## src/rtl/mips_pkg.sv

```systemverilog
// Shared MIPS definitions: opcodes, ALUOp encodings and the control bundle
// carried from the main decoder into the EX stage.
package mips_pkg;

  localparam logic [5:0] OP_RTYPE = 6'b000000;
  localparam logic [5:0] OP_LW    = 6'b100011;
  localparam logic [5:0] OP_SW    = 6'b101011;
  localparam logic [5:0] OP_BEQ   = 6'b000100;

  localparam logic [1:0] ALUOP_ADD   = 2'b00;
  localparam logic [1:0] ALUOP_SUB   = 2'b01;
  localparam logic [1:0] ALUOP_FUNCT = 2'b10;

  typedef struct packed {
    logic       regdst;
    logic       alusrc;
    logic       memtoreg;
    logic       regwrite;
    logic       memread;
    logic       memtowrite;
    logic       branch;
    logic [1:0] aluop;
  } ctrl_t;

  // True for opcodes that read rt as a source operand.
  function automatic logic op_uses_rt(input logic [5:0] op);
    return (op == OP_RTYPE) || (op == OP_SW) || (op == OP_BEQ);
  endfunction

  // An invalid ID slot contributes no control, whatever the decoder emitted.
  function automatic ctrl_t mask_ctrl(input ctrl_t c, input logic valid);
    return valid ? c : '0;
  endfunction

endpackage

```

## src/rtl/load_use_detect.sv

```systemverilog
// Combinational load-use hazard detector: a load in EX whose destination
// register is read by the instruction currently in ID.
module load_use_detect
  import mips_pkg::*;
#(
  parameter int REG_AW = 5
) (
  input  logic              ex_valid,
  input  logic              ex_memread,
  input  logic [REG_AW-1:0] ex_rt,
  input  logic              id_valid,
  input  logic [5:0]        id_op,
  input  logic [REG_AW-1:0] id_rs,
  input  logic [REG_AW-1:0] id_rt,
  output logic              haz
);

  logic uses_rt;
  logic rs_match;
  logic rt_match;

  always_comb begin
    uses_rt  = op_uses_rt(id_op);
    rs_match = (ex_rt == id_rs);
    rt_match = uses_rt && (ex_rt == id_rt);
    // r0 is hardwired to zero, so a load targeting it never forwards anything
    haz = ex_valid && ex_memread && (ex_rt != '0) && id_valid && (rs_match || rt_match);
  end

endmodule

```

## src/rtl/id_ex_stage_reg.sv

```systemverilog
// ID/EX pipeline register with load-use stall generation, branch flush,
// downstream hold and a saturating count of inserted hazard bubbles.
module id_ex_stage_reg
  import mips_pkg::*;
#(
  parameter int DATA_W = 32,
  parameter int REG_AW = 5,
  parameter int CNT_W  = 16
) (
  input  logic              clk,
  input  logic              rst_n,
  input  logic              id_valid,
  input  logic [5:0]        id_op,
  input  logic              id_regdst,
  input  logic              id_alusrc,
  input  logic              id_memtoreg,
  input  logic              id_regwrite,
  input  logic              id_memread,
  input  logic              id_memtowrite,
  input  logic              id_branch,
  input  logic [1:0]        id_aluop,
  input  logic [DATA_W-1:0] id_pc4,
  input  logic [DATA_W-1:0] id_rdata1,
  input  logic [DATA_W-1:0] id_rdata2,
  input  logic [DATA_W-1:0] id_imm,
  input  logic [REG_AW-1:0] id_rs,
  input  logic [REG_AW-1:0] id_rt,
  input  logic [REG_AW-1:0] id_rd,
  input  logic [5:0]        id_funct,
  input  logic              flush_i,
  input  logic              hold_i,
  output logic              ex_valid,
  output logic              ex_regdst,
  output logic              ex_alusrc,
  output logic              ex_memtoreg,
  output logic              ex_regwrite,
  output logic              ex_memread,
  output logic              ex_memtowrite,
  output logic              ex_branch,
  output logic [1:0]        ex_aluop,
  output logic [DATA_W-1:0] ex_pc4,
  output logic [DATA_W-1:0] ex_rdata1,
  output logic [DATA_W-1:0] ex_rdata2,
  output logic [DATA_W-1:0] ex_imm,
  output logic [REG_AW-1:0] ex_rs,
  output logic [REG_AW-1:0] ex_rt,
  output logic [REG_AW-1:0] ex_rd,
  output logic [5:0]        ex_funct,
  output logic              stall_o,
  output logic [CNT_W-1:0]  bubble_cnt
);

  ctrl_t             id_ctrl;
  logic              haz;

  logic              valid_reg,  valid_next;
  ctrl_t             ctrl_reg,   ctrl_next;
  logic [DATA_W-1:0] pc4_reg,    pc4_next;
  logic [DATA_W-1:0] rdata1_reg, rdata1_next;
  logic [DATA_W-1:0] rdata2_reg, rdata2_next;
  logic [DATA_W-1:0] imm_reg,    imm_next;
  logic [REG_AW-1:0] rs_reg,     rs_next;
  logic [REG_AW-1:0] rt_reg,     rt_next;
  logic [REG_AW-1:0] rd_reg,     rd_next;
  logic [5:0]        funct_reg,  funct_next;
  logic [CNT_W-1:0]  cnt_reg,    cnt_next;

  always_comb begin
    id_ctrl = mask_ctrl('{regdst:     id_regdst,
                          alusrc:     id_alusrc,
                          memtoreg:   id_memtoreg,
                          regwrite:   id_regwrite,
                          memread:    id_memread,
                          memtowrite: id_memtowrite,
                          branch:     id_branch,
                          aluop:      id_aluop}, id_valid);
  end

  load_use_detect #(
    .REG_AW (REG_AW)
  ) u_load_use_detect (
    .ex_valid   (valid_reg),
    .ex_memread (ctrl_reg.memread),
    .ex_rt      (rt_reg),
    .id_valid   (id_valid),
    .id_op      (id_op),
    .id_rs      (id_rs),
    .id_rt      (id_rt),
    .haz        (haz)
  );

  // A flush already kills the younger instruction, so stalling it would be redundant
  assign stall_o = haz && !flush_i;

  always_comb begin
    valid_next  = valid_reg;
    ctrl_next   = ctrl_reg;
    pc4_next    = pc4_reg;
    rdata1_next = rdata1_reg;
    rdata2_next = rdata2_reg;
    imm_next    = imm_reg;
    rs_next     = rs_reg;
    rt_next     = rt_reg;
    rd_next     = rd_reg;
    funct_next  = funct_reg;
    cnt_next    = cnt_reg;

    if (flush_i || (!hold_i && haz)) begin
      valid_next  = 1'b0;
      ctrl_next   = '0;
      pc4_next    = '0;
      rdata1_next = '0;
      rdata2_next = '0;
      imm_next    = '0;
      rs_next     = '0;
      rt_next     = '0;
      rd_next     = '0;
      funct_next  = '0;
      // Only hazard bubbles are counted; flush bubbles are a branch cost
      if (!flush_i && !(&cnt_reg)) begin
        cnt_next = cnt_reg + CNT_W'(1);
      end
    end else if (!hold_i) begin
      valid_next  = id_valid;
      ctrl_next   = id_ctrl;
      pc4_next    = id_pc4;
      rdata1_next = id_rdata1;
      rdata2_next = id_rdata2;
      imm_next    = id_imm;
      rs_next     = id_rs;
      rt_next     = id_rt;
      rd_next     = id_rd;
      funct_next  = id_funct;
    end
  end

  always_ff @(posedge clk or negedge rst_n) begin
    if (!rst_n) begin
      valid_reg  <= 1'b0;
      ctrl_reg   <= '0;
      pc4_reg    <= '0;
      rdata1_reg <= '0;
      rdata2_reg <= '0;
      imm_reg    <= '0;
      rs_reg     <= '0;
      rt_reg     <= '0;
      rd_reg     <= '0;
      funct_reg  <= '0;
      cnt_reg    <= '0;
    end else begin
      valid_reg  <= valid_next;
      ctrl_reg   <= ctrl_next;
      pc4_reg    <= pc4_next;
      rdata1_reg <= rdata1_next;
      rdata2_reg <= rdata2_next;
      imm_reg    <= imm_next;
      rs_reg     <= rs_next;
      rt_reg     <= rt_next;
      rd_reg     <= rd_next;
      funct_reg  <= funct_next;
      cnt_reg    <= cnt_next;
    end
  end

  assign ex_valid      = valid_reg;
  assign ex_regdst     = ctrl_reg.regdst;
  assign ex_alusrc     = ctrl_reg.alusrc;
  assign ex_memtoreg   = ctrl_reg.memtoreg;
  assign ex_regwrite   = ctrl_reg.regwrite;
  assign ex_memread    = ctrl_reg.memread;
  assign ex_memtowrite = ctrl_reg.memtowrite;
  assign ex_branch     = ctrl_reg.branch;
  assign ex_aluop      = ctrl_reg.aluop;
  assign ex_pc4        = pc4_reg;
  assign ex_rdata1     = rdata1_reg;
  assign ex_rdata2     = rdata2_reg;
  assign ex_imm        = imm_reg;
  assign ex_rs         = rs_reg;
  assign ex_rt         = rt_reg;
  assign ex_rd         = rd_reg;
  assign ex_funct      = funct_reg;
  assign bubble_cnt    = cnt_reg;

endmodule

```

## config.mk

```make
export PLATFORM = asap7
export DESIGN_NAME = id_ex_stage_reg
export DESIGN_NICKNAME = d
export VERILOG_FILES = /design/src/rtl/mips_pkg.sv /design/src/rtl/load_use_detect.sv /design/src/rtl/id_ex_stage_reg.sv
export SDC_FILE = /design/constraint.sdc
export NUM_CORES = 1
export LEC_CHECK = 0
export BUFFER_PORTS_ARGS = -buffer_cell BUFx2_ASAP7_75t_R
export CAP_MARGIN = 5
export CORE_MARGIN = 1.5
export CORE_UTILIZATION = 25
export CORNER = BC
export DETAILED_ROUTE_END_ITERATION = 12
export GPL_ROUTABILITY_DRIVEN = 1
export GPL_TIMING_DRIVEN = 0
export SLEW_MARGIN = 15
export SYNTH_ARGS = -nofsm -noshare
export SYNTH_HDL_FRONTEND = slang
export SYNTH_SLANG_ARGS = --single-unit
export TNS_END_PERCENT = 1
```

## constraint.sdc

```tcl
# times in ps, capacitances in fF
create_clock -name clk -period 308 [get_ports clk]
set_input_delay 15.4 -clock clk [delete_from_list [all_inputs] [get_ports clk]]
set_output_delay 15.4 -clock clk [all_outputs]
set_load 2 [all_outputs]
```

# == Yosys cells after proc, flatten, opt, wreduce, memory -nomap -nowiden ==
# Cells that the tools add are included.
# classes
add_sub_neg,1
eq_ne,5
n_mux,21
reduce_logical,19
# ops
operator,count
$mux W32,8
$mux W5,6
$mux W9,3
$add A16 B1 Y16 const B,1
$reduce_and A16 Y1,1
$mux W6,2
$eq A5 B5 Y1,2
$logic_and A1 B1 Y1,8
$eq A6 B3 Y1 const B,1
$eq A6 B6 Y1 const B,1
$logic_not A6 Y1,1
$reduce_bool A5 Y1,1
$logic_or A1 B1 Y1,4
$logic_not A1 Y1,3
$mux W1,2
$ne A2 B1 Y1 const B,1
$reduce_and A2 Y1,1
# totals
register_bits,175
word_cells,64

# == Longest topological paths before layout ==
# Gate-level depths: netlist (run 1).
# logic_depth
depth_word,9
mapped_depth,8

# == Cells and area by module ==
# A second synthesis (run 1) with hierarchy kept.
# hier_totals
hier_cells,632
hier_area_um2,104.422
# modules_own_cells
mod,n_inst,cells_per_inst,area_each_um2,seq_area_each_um2
id_ex_stage_reg,1,611,101.696,66.339
load_use_detect,1,21,2.726,0.000

# == Worst setup path after synthesis (run 1) ==
# OpenSTA, ideal clock, no wires.
# synth_timing
path_type,register to register
from,register rt_reg[3] (netlist: ex_rt[3])
to,register cnt_reg[5] (netlist: bubble_cnt[5])
arrival_time_ps,226.3
required_ps,292.6
path_slack_ps,66.4
path_stages_with_launch,8
path_buffers,1
synth_period_minus_slack_ps,241.6
cell_sequence,DFFASRHQNx1 > AND5x1 > OR4x1 > OR4x1 > AOI221x1 > BUFx6f > AND3x2 > XNOR2x1
# synth_via
elab_chain_cells,7
# synth_rtl
element,line,text
from (decl),id_ex_stage_reg.sv:63,"logic [REG_AW-1:0] rt_reg, rt_next;"
from (signal assigned),id_ex_stage_reg.sv:158,rt_reg <= rt_next;
$eq A5 B5 Y1 / $reduce_bool A5 Y1 (equally long branches),"load_use_detect.sv:25, load_use_detect.sv:27",
$logic_and A1 B1 Y1 (on tied branches),"load_use_detect.sv:25, load_use_detect.sv:27",
$logic_or A1 B1 Y1 / $logic_and A1 B1 Y1 (equally long branches),load_use_detect.sv:27,haz = ex_valid && ex_memread && (ex_rt != '0) && id_valid && (rs_match || rt_match);
$logic_and A1 B1 Y1 (*),load_use_detect.sv:27,
$logic_and A1 B1 Y1 (*),id_ex_stage_reg.sv:108,if (flush_i || (!hold_i && haz)) begin
$logic_or A1 B1 Y1 (*),id_ex_stage_reg.sv:108,
$reduce_and A2 Y1 (no line) (*),n/a,
to (signal assigned),id_ex_stage_reg.sv:161,cnt_reg <= cnt_next;
to (decl),id_ex_stage_reg.sv:66,"logic [CNT_W-1:0] cnt_reg, cnt_next;"
# Mark *: on every way between the ends. The rest lies on a longest branch, timed or not.
# A chain may end at the register's enable or synchronous reset.

# == Worst setup path after layout (run 1) ==
# layout_timing
from,register rt_reg[3] (netlist: ex_rt[3])
to,register imm_reg[29] (netlist: ex_imm[29])
# layout_via
elab_chain_cells,7
# layout_rtl
element,line,text
$eq A5 B5 Y1 / $reduce_bool A5 Y1 (equally long branches),"load_use_detect.sv:25, load_use_detect.sv:27",
$logic_and A1 B1 Y1 (on tied branches),"load_use_detect.sv:25, load_use_detect.sv:27",
$logic_or A1 B1 Y1 / $logic_and A1 B1 Y1 (equally long branches),load_use_detect.sv:27,
$logic_and A1 B1 Y1 (*),load_use_detect.sv:27,
$logic_and A1 B1 Y1 (*),id_ex_stage_reg.sv:108,
$logic_or A1 B1 Y1 (*),id_ex_stage_reg.sv:108,
$ne A2 B1 Y1 (no line) / $mux W32 (equally long branches),n/a,
to (signal assigned),id_ex_stage_reg.sv:156,imm_reg <= imm_next;
to (decl),id_ex_stage_reg.sv:61,"logic [DATA_W-1:0] imm_reg, imm_next;"
# Marks and branches as above.

==> impl_results.md, run 1 <==
- Run status: finished, violations left
- Violations in the final reports: hold timing
- Fillcell total: 1795
- Critical path peak fanout: 10
- Reg2Reg Launch Point: ex_rt[3]
- First-pass GRT wire length: 5280 µm
- Die Y: 23.5 µm
- Setup Skew: 3.85 ps
- WHS: -3.35 ps
- Setup_tns: 0 ps
- CTS Buffer Depth: 2
- Pwr/cell area: 9760 mW/mm²
- Mapped Cells: 635
- RSZ-0062 raised after global routing: no
- Root Buffer: BUFx4
- Tmin final: 271 ps
- Cells on worst reg2reg path: 8
- Number of synthesized register bits: 175
- Total CTS buffers: 17
- Hold Crit Start: id_rdata1[20]
- P_leak: 91.3 nW
- Worst VDD drop: 3.98 mV
- Reg-to-reg endpoint: ex_imm[29]
- CTS sink cnt: 175
- Vias: 11814
- Synth Warn #: 1
- Clock Latency Late Sink: 65 ps
- Routed wl M4: 555 µm
- Final ANT Viol Nets: 0
- Register clock-pin slew on the reported worst setup and hold paths: 13 ps
- Initial Utilization: 0.253
- Relative slew slack: 0.471
- Setup violators final: 0
- Post-DR wirelength/cell: 2.12 µm
- CTS H-tree depth: 4
- Routed wire length on M3: 2040 µm
- Commonest non-fill, non-tap cell in the layout: BUFx2
- Arr. time, crit path: 332 ps
- Commonest non-fill, non-tap cells in the layout: BUFx2 (984), INVx1 (177), DFFASRHQNx1 (175), TIEHIx1 (175), AO32x1 (158)
- Clock tree from TritonCTS: built
- Worst EP required: 369 ps
- Tightest Pin Transition: 169 ps
- DR pass1 iterations: 4
- Area Growth Syn to Fin: 82.6%
- Vias per cell: 6.12
- Fmax achieved: 3690 MHz
- M2 wire length: 1250 µm
- Crit end category: register
- Core area: 414 µm²
- RD Place Congestion: 0.563
- Nets@finish: 1935
- FF+latch area: 66.3 µm²
- Worst R2R Setup Slack: 37 ps
- Number of I/O port buffers: 343
- Setup crit start kind: register
- Mapped Area: 105 µm²
- Largest net degree at the start of global routing: 61
- Setup Buffers After CTS: 0
- DRT iter0 DRCs: 280
- Detailed Route WL: 4100 µm
- Die area: 552 µm²
- Global route total overflow: 0
- Die Wd: 23.5 µm
- Detail Placement HPWL: 2590 µm
- Post-synthesis sequential area ratio: 0.632
- Post-synth cell types: 25
- Period utilisation layout: 0.880
- Tot GR Track Use: 0.0764
- Io pins: 345
- Crit Path Category: reg -> reg
- # diodes: 0
- Vias in the first global route: 9572
- Pwr Total: 0.00187 W
- Final Max Slew Viols: 0
- Multi-input gate area: 26.6 µm²
- Hold Crit Endpoint: ex_rdata1[20]
- Hold Fails Final Rpt: 26
- DR DRC count: 0
- Num rows: 75
- Fraction of layout cells with a size suffix above 1: 0.592
- Maxcap violations: 0
- Worst hold-check path type: in -> reg
- Mean post-synth cell area: 0.165 µm²
- Worst hold stages: 5
-- metal layers --
| metal | track usage | up-vias | share of wire |
|---|---|---|---|
| M1 | - | 4291 | - |
| M2 | 0.156 | 6170 | 0.31 |
| M4 | 0.0413 | 231 | 0.14 |
| M5 | 0.0395 | 2 | 0.060 |
| M3 | 0.143 | 1120 | 0.50 |
| M7 | 0 | - | 0 |
| M6 | 0 | 0 | 0.00073 |
-- sequential cells by signal (all words and copies together), names as in the netlist --
name           cells
ex_branch          1
ex_memtoreg        1
ex_memtowrite      1
ex_aluop           2
ex_funct           6
ex_rdata1         32
bubble_cnt        16
ex_regwrite        1
ex_rt              5
ex_regdst          1
ex_imm            32
ex_alusrc          1
ex_valid           1
ex_rd              5
ex_rdata2         32
ex_memread         1
ex_rs              5
ex_pc4            32
-- cells in the mapped netlist --
cell         count  area share
INVx1          177       0.074
DFFASRHQNx1    175        0.63
AO32x1         158        0.18
BUFx2           49       0.034
XNOR2x2         16       0.024
NOR2x1           7      0.0058
AND3x1           6      0.0050
OR4x1            6      0.0058
AND4x2           5      0.0056
AOI21x1          5      0.0056
XNOR2x1          5      0.0083
INVx2            4      0.0022
AND5x1           3      0.0033
AND2x2           2      0.0017
AND4x1           2      0.0019
AO21x1           2      0.0017
BUFx3            2      0.0017
BUFx6f           2      0.0028
OR2x2            2      0.0017
OR3x1            2      0.0017
AND2x4           1      0.0014
AND3x2           1     0.00097
AOI221x1         1      0.0019
AOI22x1          1      0.0014
TIEHIx1          1     0.00042
-- how the worst max path moves through the flow --
stage / start / end / slack, ps / cells after the start
after floorplan: ex_rt[3] / bubble_cnt[5] / 66 / 7
final: ex_rt[3] / ex_imm[29] / 37 / 8
after global placement: ex_rt[3] / bubble_cnt[5] / 50 / 7
after global routing: ex_rt[3] / ex_imm[29] / 27 / 8
after detailed placement: ex_rt[3] / bubble_cnt[5] / 50 / 7
after CTS: ex_rt[3] / ex_imm[31] / 37 / 8
-- critical path: stages, from the launching register on --
cell,delay (ps)
DFFASRHQNx1,52
AND5x1,27
OR4x1,31
OR4x1,35
AND4x2,23
BUFx3,23
BUFx2,27
AO32x1,27
BUFx2,15
-- layout make-up --
cell class,instances,share of cell area
Tap cell,150,0.0228
Inverter,181,0.0416
Multi-Input combinational cell,225,0.139
Clock buffer,21,0.0213
Tie cell,175,0.0399
Sequential cell,175,0.346
Buffer,53,0.0211
Timing Repair Buffer,938,0.361
Clock inverter,11,0.00806
-- where the power goes --
group | switching (W) | internal, W
Sequential | 0.0000154 | 0.000619
Clock | 0.000362 | 0.000397
Combinational | 0.000219 | 0.000259
Total | 0.000596 | 0.00128
-- metrics by stage --
step                cells  hold slack (ps)  area [µm²]  utilization  setup slack (ps)
finish               1929            -3.35         192        0.463              37.0
global route         1929            -7.16         192        0.463              26.7
CTS                  1607            -43.0         168        0.406              37.5
detailed placement   1305             8.69         143        0.345              49.7
global placement     1302             28.6         142        0.343              49.9
floorplan             809            -1.50         113            -              66.4
-- logic make-up (layout without fill, tap and decap cells) --
logic type                after synthesis  in the layout  synth area share
buffers and inverters                 234           1204             0.114
DFF                                   175            175             0.632
AOI/OAI and AO/OA                     167            167             0.186
and+or+nand+nor                        37             37            0.0348
xor gates and xnor gates               21             21            0.0328
other                                   1            175          0.000416
-- what timing repair did --
action,in CTS,in global routing
endpoints found under the hold margin,282,158
resized for setup,0,0
hold buffers,270,322
No activity file was read; power rests on OpenSTA's default activity.
==> run 2: changes to the inputs <==
--- a/config.mk
+++ b/config.mk
@@ -5,12 +5,12 @@
 export SDC_FILE = /design/constraint.sdc
 export NUM_CORES = 1
 export LEC_CHECK = 0
-export BUFFER_PORTS_ARGS = -buffer_cell BUFx2_ASAP7_75t_R
 export CAP_MARGIN = 5
 export CORE_MARGIN = 1.5
 export CORE_UTILIZATION = 25
 export CORNER = BC
 export DETAILED_ROUTE_END_ITERATION = 12
+export DONT_BUFFER_PORTS = 1
 export GPL_ROUTABILITY_DRIVEN = 1
 export GPL_TIMING_DRIVEN = 0
 export SLEW_MARGIN = 15
==> constraint.sdc (replaced) <==
# times in ps, capacitances in fF
create_clock -name clk -period 308 [get_ports clk]
set_input_delay 15.4 -clock clk [delete_from_list [all_inputs] [get_ports clk]]
set_output_delay 15.4 -clock clk [all_outputs]
set_load 10 [all_outputs]
==> run 2 against run 1 <==
The run still ends with hold timing unresolved; total power decreased by 1.1%; register-to-register slack got worse by 15 ps; clock skew increased by 0.38 ps; critical path depth increased by 1; sequential power about the same; critical endpoint is now ex_rdata2[8]; largest cell class is now sequential cells; largest power group unchanged.
==> impl_results.md, run 2 (same netlist as run 1, synthesis figures left out) <==
- Setup_tns: 0 ps
- # diodes: 0
- Root Buffer: BUFx4
- Hold Fails Final Rpt: 108
- Tightest Pin Transition: 218 ps
- Core area: 414 µm²
- Fin util: 0.376
- Routed wl M4: 519 µm
- Num rows: 75
- Post-DR wirelength/cell: 2.57 µm
- Critical path peak fanout: 10
- Nets@finish: 1437
- Tmin final: 286 ps
- Worst VDD drop: 4.92 mV
- Register clock-pin slew on the reported worst setup and hold paths: 15 ps
- Vias: 9627
- RD Place Congestion: 0.564
- Final Max Slew Viols: 0
- Run status: finished, violations left
- Area after DPL: 117 µm²
- Setup Buffers After CTS: 0
- Period utilisation layout: 0.927
- Fmax achieved: 3500 MHz
- Clock tree from TritonCTS: built
- FF+latch area: 66.3 µm²
- Die Wd: 23.5 µm
- Setup Skew: 4.24 ps
- DR pass1 iterations: 4
- Crit end category: register
- Worst hold-check path type: in -> reg
- Worst EP required: 370 ps
- Number of I/O port buffers: 0
- Vias in the first global route: 7719
- Detailed Route WL: 3680 µm
- Die Y: 23.5 µm
- Setup violators final: 0
- Worst slack, placed: 46.6 ps
- Final WS setup: 22.4 ps
- Commonest non-fill, non-tap cell in the layout: BUFx2
- Final non-filler cell area: 156 µm²
- CTS Buffer Depth: 2
- Crit Path Category: reg -> reg
- RSZ-0062 raised after global routing: no
- Tot GR Track Use: 0.0701
- M2 wire length: 1130 µm
- DRT iter0 DRCs: 241
- Fillcell total: 1746
- Arr. time, crit path: 347 ps
- CTS sink cnt: 175
- Relative slew slack: 0.319
- Violations in the final reports: hold timing
- Io pins: 345
- Routed wire length on M3: 1780 µm
- Setup crit start kind: register
- DR DRC count: 0
- Vias per cell: 6.73
- Logic pwr share: 0.251
- Commonest non-fill, non-tap cells in the layout: BUFx2 (487), INVx1 (177), DFFASRHQNx1 (175), TIEHIx1 (175), AO32x1 (158)
- Clock Latency Late Sink: 66 ps
- Clock power frac: 0.406
- First-pass GRT wire length: 4740 µm
- Initial Utilization: 0.253
- Detail Placement HPWL: 2400 µm
- Net Sw Power: 0.000726 W
- Maxcap violations: 0
- Pwr/cell area: 11900 mW/mm²
- CTS H-tree depth: 4
- Sw Ratio: 0.392
- P_leak: 66.9 nW
- Fraction of layout cells with a size suffix above 1: 0.434
- Multi-input gate area: 26.6 µm²
- Die area: 552 µm²
- Global route total overflow: 0
- Final ANT Viol Nets: 0
- Pint: 0.00112 W
- WHS: -39.3 ps
- Sequential Power Share: 0.343
- Total CTS buffers: 17
- Area Growth Syn to Fin: 48.5%
- Largest net degree at the start of global routing: 96
run 2: cell count changes in the layout (fill, tap and decap cells not counted), sizes merged:
cell | previous run | this run
BUF | 1012 | 510
CKINVDC | 2 | 8
INV | 190 | 188
run 2: cell type report:
cell class	count	share of cell area
tap	150	0.0280
multi-input combinational	225	0.171
buffer	53	0.0259
tie	175	0.0491
clock inverter	15	0.0215
inverter	181	0.0511
clock buffer	17	0.0216
timing repair buffer	440	0.207
sequential	175	0.425
run 2: critical path: stages (launching register included):
cell,delay [ps]
DFFASRHQNx1,53
AND5x1,27
OR4x1,31
OR4x1,35
AND4x2,23
BUFx3,23
BUFx2,28
AO32x1,27
BUFx2,15
BUFx2,13
run 2: through the flow:
| stage | instances | power (W) |
|---|---|---|
| floorplan | 809 | 0.000934 |
| CTS | 1191 | 0.00179 |
| detailed placement | 959 | 0.000963 |
| global placement | 959 | 0.000961 |
| global route | 1431 | 0.00191 |
| finish | 1431 | 0.00185 |
run 2: repair_timing:
| action | 4_1_cts | 5_1_grt |
|---|---|---|
| endpoints found under the hold margin | 336 | 161 |
| setup endpoints to repair | 0 | 0 |
| hold buffers | 200 | 240 |
run 2: per-layer routing:
| layer | vias to the layer above | track usage | share of wire |
|---|---|---|---|
| M7 | - | 0 | 0 |
| M6 | 0 | 0 | 0 |
| M5 | 2 | 0.0353 | 0.069 |
| M4 | 241 | 0.0445 | 0.14 |
| M3 | 929 | 0.132 | 0.48 |
| M2 | 5161 | 0.137 | 0.31 |
| M1 | 3294 | - | - |
run 2: path summary, 6_finish.rpt:
check                                from        endpoint  slack [ps]  cells after the start
max in group asynchronous           rst_n      ex_imm[15]         230                      5
setup / recovery                 ex_rt[3]    ex_rdata2[8]          22                      9
setup reg to reg                 ex_rt[3]    ex_rdata2[8]          22                      9
min in group asynchronous           rst_n  bubble_cnt[15]           9                      4
hold / removal                  id_imm[2]       ex_imm[2]         -39                      2
hold reg to reg            bubble_cnt[11]  bubble_cnt[11]          39                      1
run 2: power by group through the flow:
stage | registers [W] | logic (W) | clock network [W]
after floorplan | 0.000646 | 0.000288 | 0
after global placement | 0.000647 | 0.000314 | 0
after detailed placement | 0.000648 | 0.000316 | 0
after CTS | 0.000634 | 0.000391 | 0.000764
after global routing | 0.000635 | 0.000480 | 0.000790
final | 0.000634 | 0.000465 | 0.000751
==> run 3: changes to the inputs <==
--- a/config.mk
+++ b/config.mk
@@ -5,13 +5,13 @@
 export SDC_FILE = /design/constraint.sdc
 export NUM_CORES = 1
 export LEC_CHECK = 0
+export ABC_AREA = 1
 export CAP_MARGIN = 5
 export CORE_MARGIN = 1.5
 export CORE_UTILIZATION = 25
 export CORNER = BC
 export DETAILED_ROUTE_END_ITERATION = 12
 export DONT_BUFFER_PORTS = 1
-export GPL_ROUTABILITY_DRIVEN = 1
 export GPL_TIMING_DRIVEN = 0
 export SLEW_MARGIN = 15
 export SYNTH_ARGS = -nofsm -noshare
==> constraint.sdc (replaced) <==
# times in ps, capacitances in fF
create_clock -name clk -period 235 [get_ports clk]
set_input_delay 11.75 -clock clk [delete_from_list [all_inputs] [get_ports clk]]
set_output_delay 11.75 -clock clk [all_outputs]
set_load 10 [all_outputs]
==> run 3 against run 2 <==
The run ends with hold timing, setup timing unresolved; synthesized cell count is 34% higher; die area rose by 21%; cell count increased by 23%; first-iteration DRC count decreased by 7.1%; non-clock buffer count increased by 108; routed wire length up 14%; combinational power grew 63%; hold slack gained 9.4 ps; clock skew up 4.0 ps; via count increased by 16%; total power rose by 59%; utilization barely moved; critical path type is now reg -> out; critical endpoint is now stall_o.
==> impl_results.md, run 3 <==
- Clock tree from TritonCTS: built
- WHS: -29.9 ps
- Reg-to-reg endpoint: ex_rdata1[17]
- Setup crit start kind: register
- Vias in the first global route: 9195
- Die Y: 25.8 µm
- Placed Cells: 1188
- Clock Latency Late Sink: 64 ps
- Number of synthesized register bits: 175
- Critical path peak fanout: 4
- Total CTS buffers: 17
- Post-synthesis sequential area ratio: 0.511
- Post-DR wirelength/cell: 2.37 µm
- RD Place Congestion: 0.565
- Violations in the final reports: hold timing, setup timing
- Crit end category: output pin
- Vias per cell: 6.31
- P_leak: 91.0 nW
- Post-synth top area share: 0.511
- Count leader, synth: INVx1
- Mapped Area: 130 µm²
- Relative slew slack: 0.411
- Root Buffer: BUFx8
- Final WS setup: -16.2 ps
- Cells on worst reg2reg path: 8
- Initial Utilization: 0.255
- Final Max Slew Viols: 0
- Num rows: 83
- First-pass GRT wire length: 5520 µm
- CTS sink cnt: 175
- Global route total overflow: 0
- Layout Cells excl Fill: 1766
- Die Wd: 25.8 µm
- Reg2Reg Launch Point: ex_rt[0]
- Setup Skew: 8.20 ps
- Arr. time, crit path: 239 ps
- Run status: finished, violations left
- Synth cell count leaders: INVx1 (177), DFFASRHQNx1 (175), NAND2x1 (164)
- Setup violators final: 119
- Worst EP required: 223 ps
- Hold Crit Endpoint: ex_pc4[14]
- Final ANT Viol Nets: 0
- Commonest non-fill, non-tap cells in the layout: BUFx2 (580), DFFASRHQNx1 (175), TIEHIx1 (175), INVx1 (174), NAND2x1 (164)
- Period utilisation layout: 1.07
- Vias: 11152
- CTS Buffer Depth: 2
- Fmax achieved: 3980 MHz
- Io pins: 345
- Maxcap violations: 0
- Tightest Pin Transition: 188 ps
- Pwr/cell area: 15300 mW/mm²
- Mean post-synth cell area: 0.153 µm²
- Synth async-reset ratio: 1.00
- Tot GR Track Use: 0.0682
- Detailed Route WL: 4190 µm
- # diodes: 0
- Register clock-pin slew on the reported worst setup and hold paths: 11 ps
- Number of I/O port buffers: 0
- DRT iter0 DRCs: 224
- Synth top area cells: DFFASRHQNx1 (51%), OAI22x1 (17%), NAND2x1 (11%), INVx1 (6.0%), OAI21x1 (3.9%)
- Worst VDD drop: 6.24 mV
- Tmin final: 251 ps
- CTS H-tree depth: 4
- RSZ-0062 raised after global routing: yes
- Ys flop type: DFFASRHQNx1
- Core area: 509 µm²
- Mapped Cells: 848
- Nets@finish: 1756
- Crit Path Category: reg -> out
- Hold Crit Start: id_pc4[14]
- Detail Placement HPWL: 2740 µm
- Post-synth cell types: 26
- Largest net degree at the start of global routing: 96
- Worst hold-check path type: in -> reg
- Post-synth top area cell: DFFASRHQNx1
- DR pass1 iterations: 4
- DR DRC count: 0
- Worst R2R Setup Slack: -16 ps
- Pwr Total: 0.00294 W
- Synth Warn #: 1
- Fraction of layout cells with a size suffix above 1: 0.429
- Commonest non-fill, non-tap cell in the layout: BUFx2
- Die area: 665 µm²
- Worst hold stages: 4
- Hold Fails Final Rpt: 112
- Area Growth Syn to Fin: 47.7%
==> run 3: worst max-delay path by stage <==
| stage | start | to | slack (ps) | cells past startpoint |
|---|---|---|---|---|
| 3_3_place_gp | ex_rt[3] | ex_pc4[28] | -20 | 10 |
| 2_1_floorplan | bubble_cnt[5] | bubble_cnt[10] | 11 | 9 |
| 5_1_grt | ex_rt[3] | ex_rdata2[8] | -28 | 10 |
| 3_5_place_dp | ex_rt[3] | ex_rdata2[0] | -23 | 10 |
| 4_1_cts | ex_rt[3] | stall_o | -23 | 7 |
| 6_report | ex_rt[0] | stall_o | -16 | 5 |
==> run 3: where the power goes <==
group / switching, W / internal (W)
combinational: 0.000502 / 0.000254
sequential: 0.0000510 / 0.000798
clock: 0.000541 / 0.000789
total: 0.00109 / 0.00184
==> run 3: kinds of logic (layout without fill, tap and decap cells) <==
| logic type | count (synthesis) | in the layout | share of synthesized area |
|---|---|---|---|
| AOI/OAI and AO/OA | 198 | 198 | 0.210 |
| xor gates and xnor gates | 21 | 21 | 0.0259 |
| buffers and inverters | 242 | 820 | 0.0975 |
| DFF | 175 | 175 | 0.511 |
| other | 1 | 175 | 0.000337 |
| and+or+nand+nor | 211 | 211 | 0.155 |
==> run 3: layout make-up <==
type                       count  area, µm²
tap                          166       4.84
buffer                        55       4.97
clock inverter                10       2.10
clock buffer                  22       6.20
sequential                   175       66.3
timing repair buffer         546       40.3
multi-input combinational    430       51.0
inverter                     187       8.47
fill                        2162        318
tie                          175       7.65
==> run 3: through the flow <==
stage	cell area, µm²	setup WS (ps)	setup TNS (ps)	util	hold WS, ps
6_report	192	-16.2	-1045	0.377	-29.9
4_1_cts	170	-23.3	-1452	0.333	-51.9
5_1_grt	192	-28.5	-2581	0.377	-33.1
3_5_place_dp	142	-23.3	-2250	0.279	3.29
3_3_place_gp	142	-20.5	-1972	0.279	3.42
2_1_floorplan	138	10.6	0	-	-5.15
==> run 3: per-layer routing <==
| layer | global-route usage | up-vias | routed length [µm] |
|---|---|---|---|
| M3 | 0.125 | 861 | 2000 |
| M2 | 0.138 | 6053 | 1420 |
| M1 | - | 3981 | - |
| M5 | 0.0324 | 2 | 259 |
| M4 | 0.0427 | 255 | 517 |
| M6 | 0 | 0 | 0 |
| M7 | 0 | - | 0 |
==> run 3: worst max-delay path: stages, from the launching register on <==
cell and delay (ps):
DFFASRHQNx1 58, INVx3 21, OR4x1 29, OA21x2 22
NAND2x1 18, NOR2x2 22
==> run 3: repair_timing <==
| item | 4_1_cts | 5_1_grt |
|---|---|---|
| hold endpoints to repair | 350 | 175 |
| setup buffers | 1 | 2 |
| hold buffers | 245 | 297 |
| endpoints found under the setup margin | 121 | 137 |
| pin swaps | 13 | 4 |
| gates cloned | 0 | 0 |
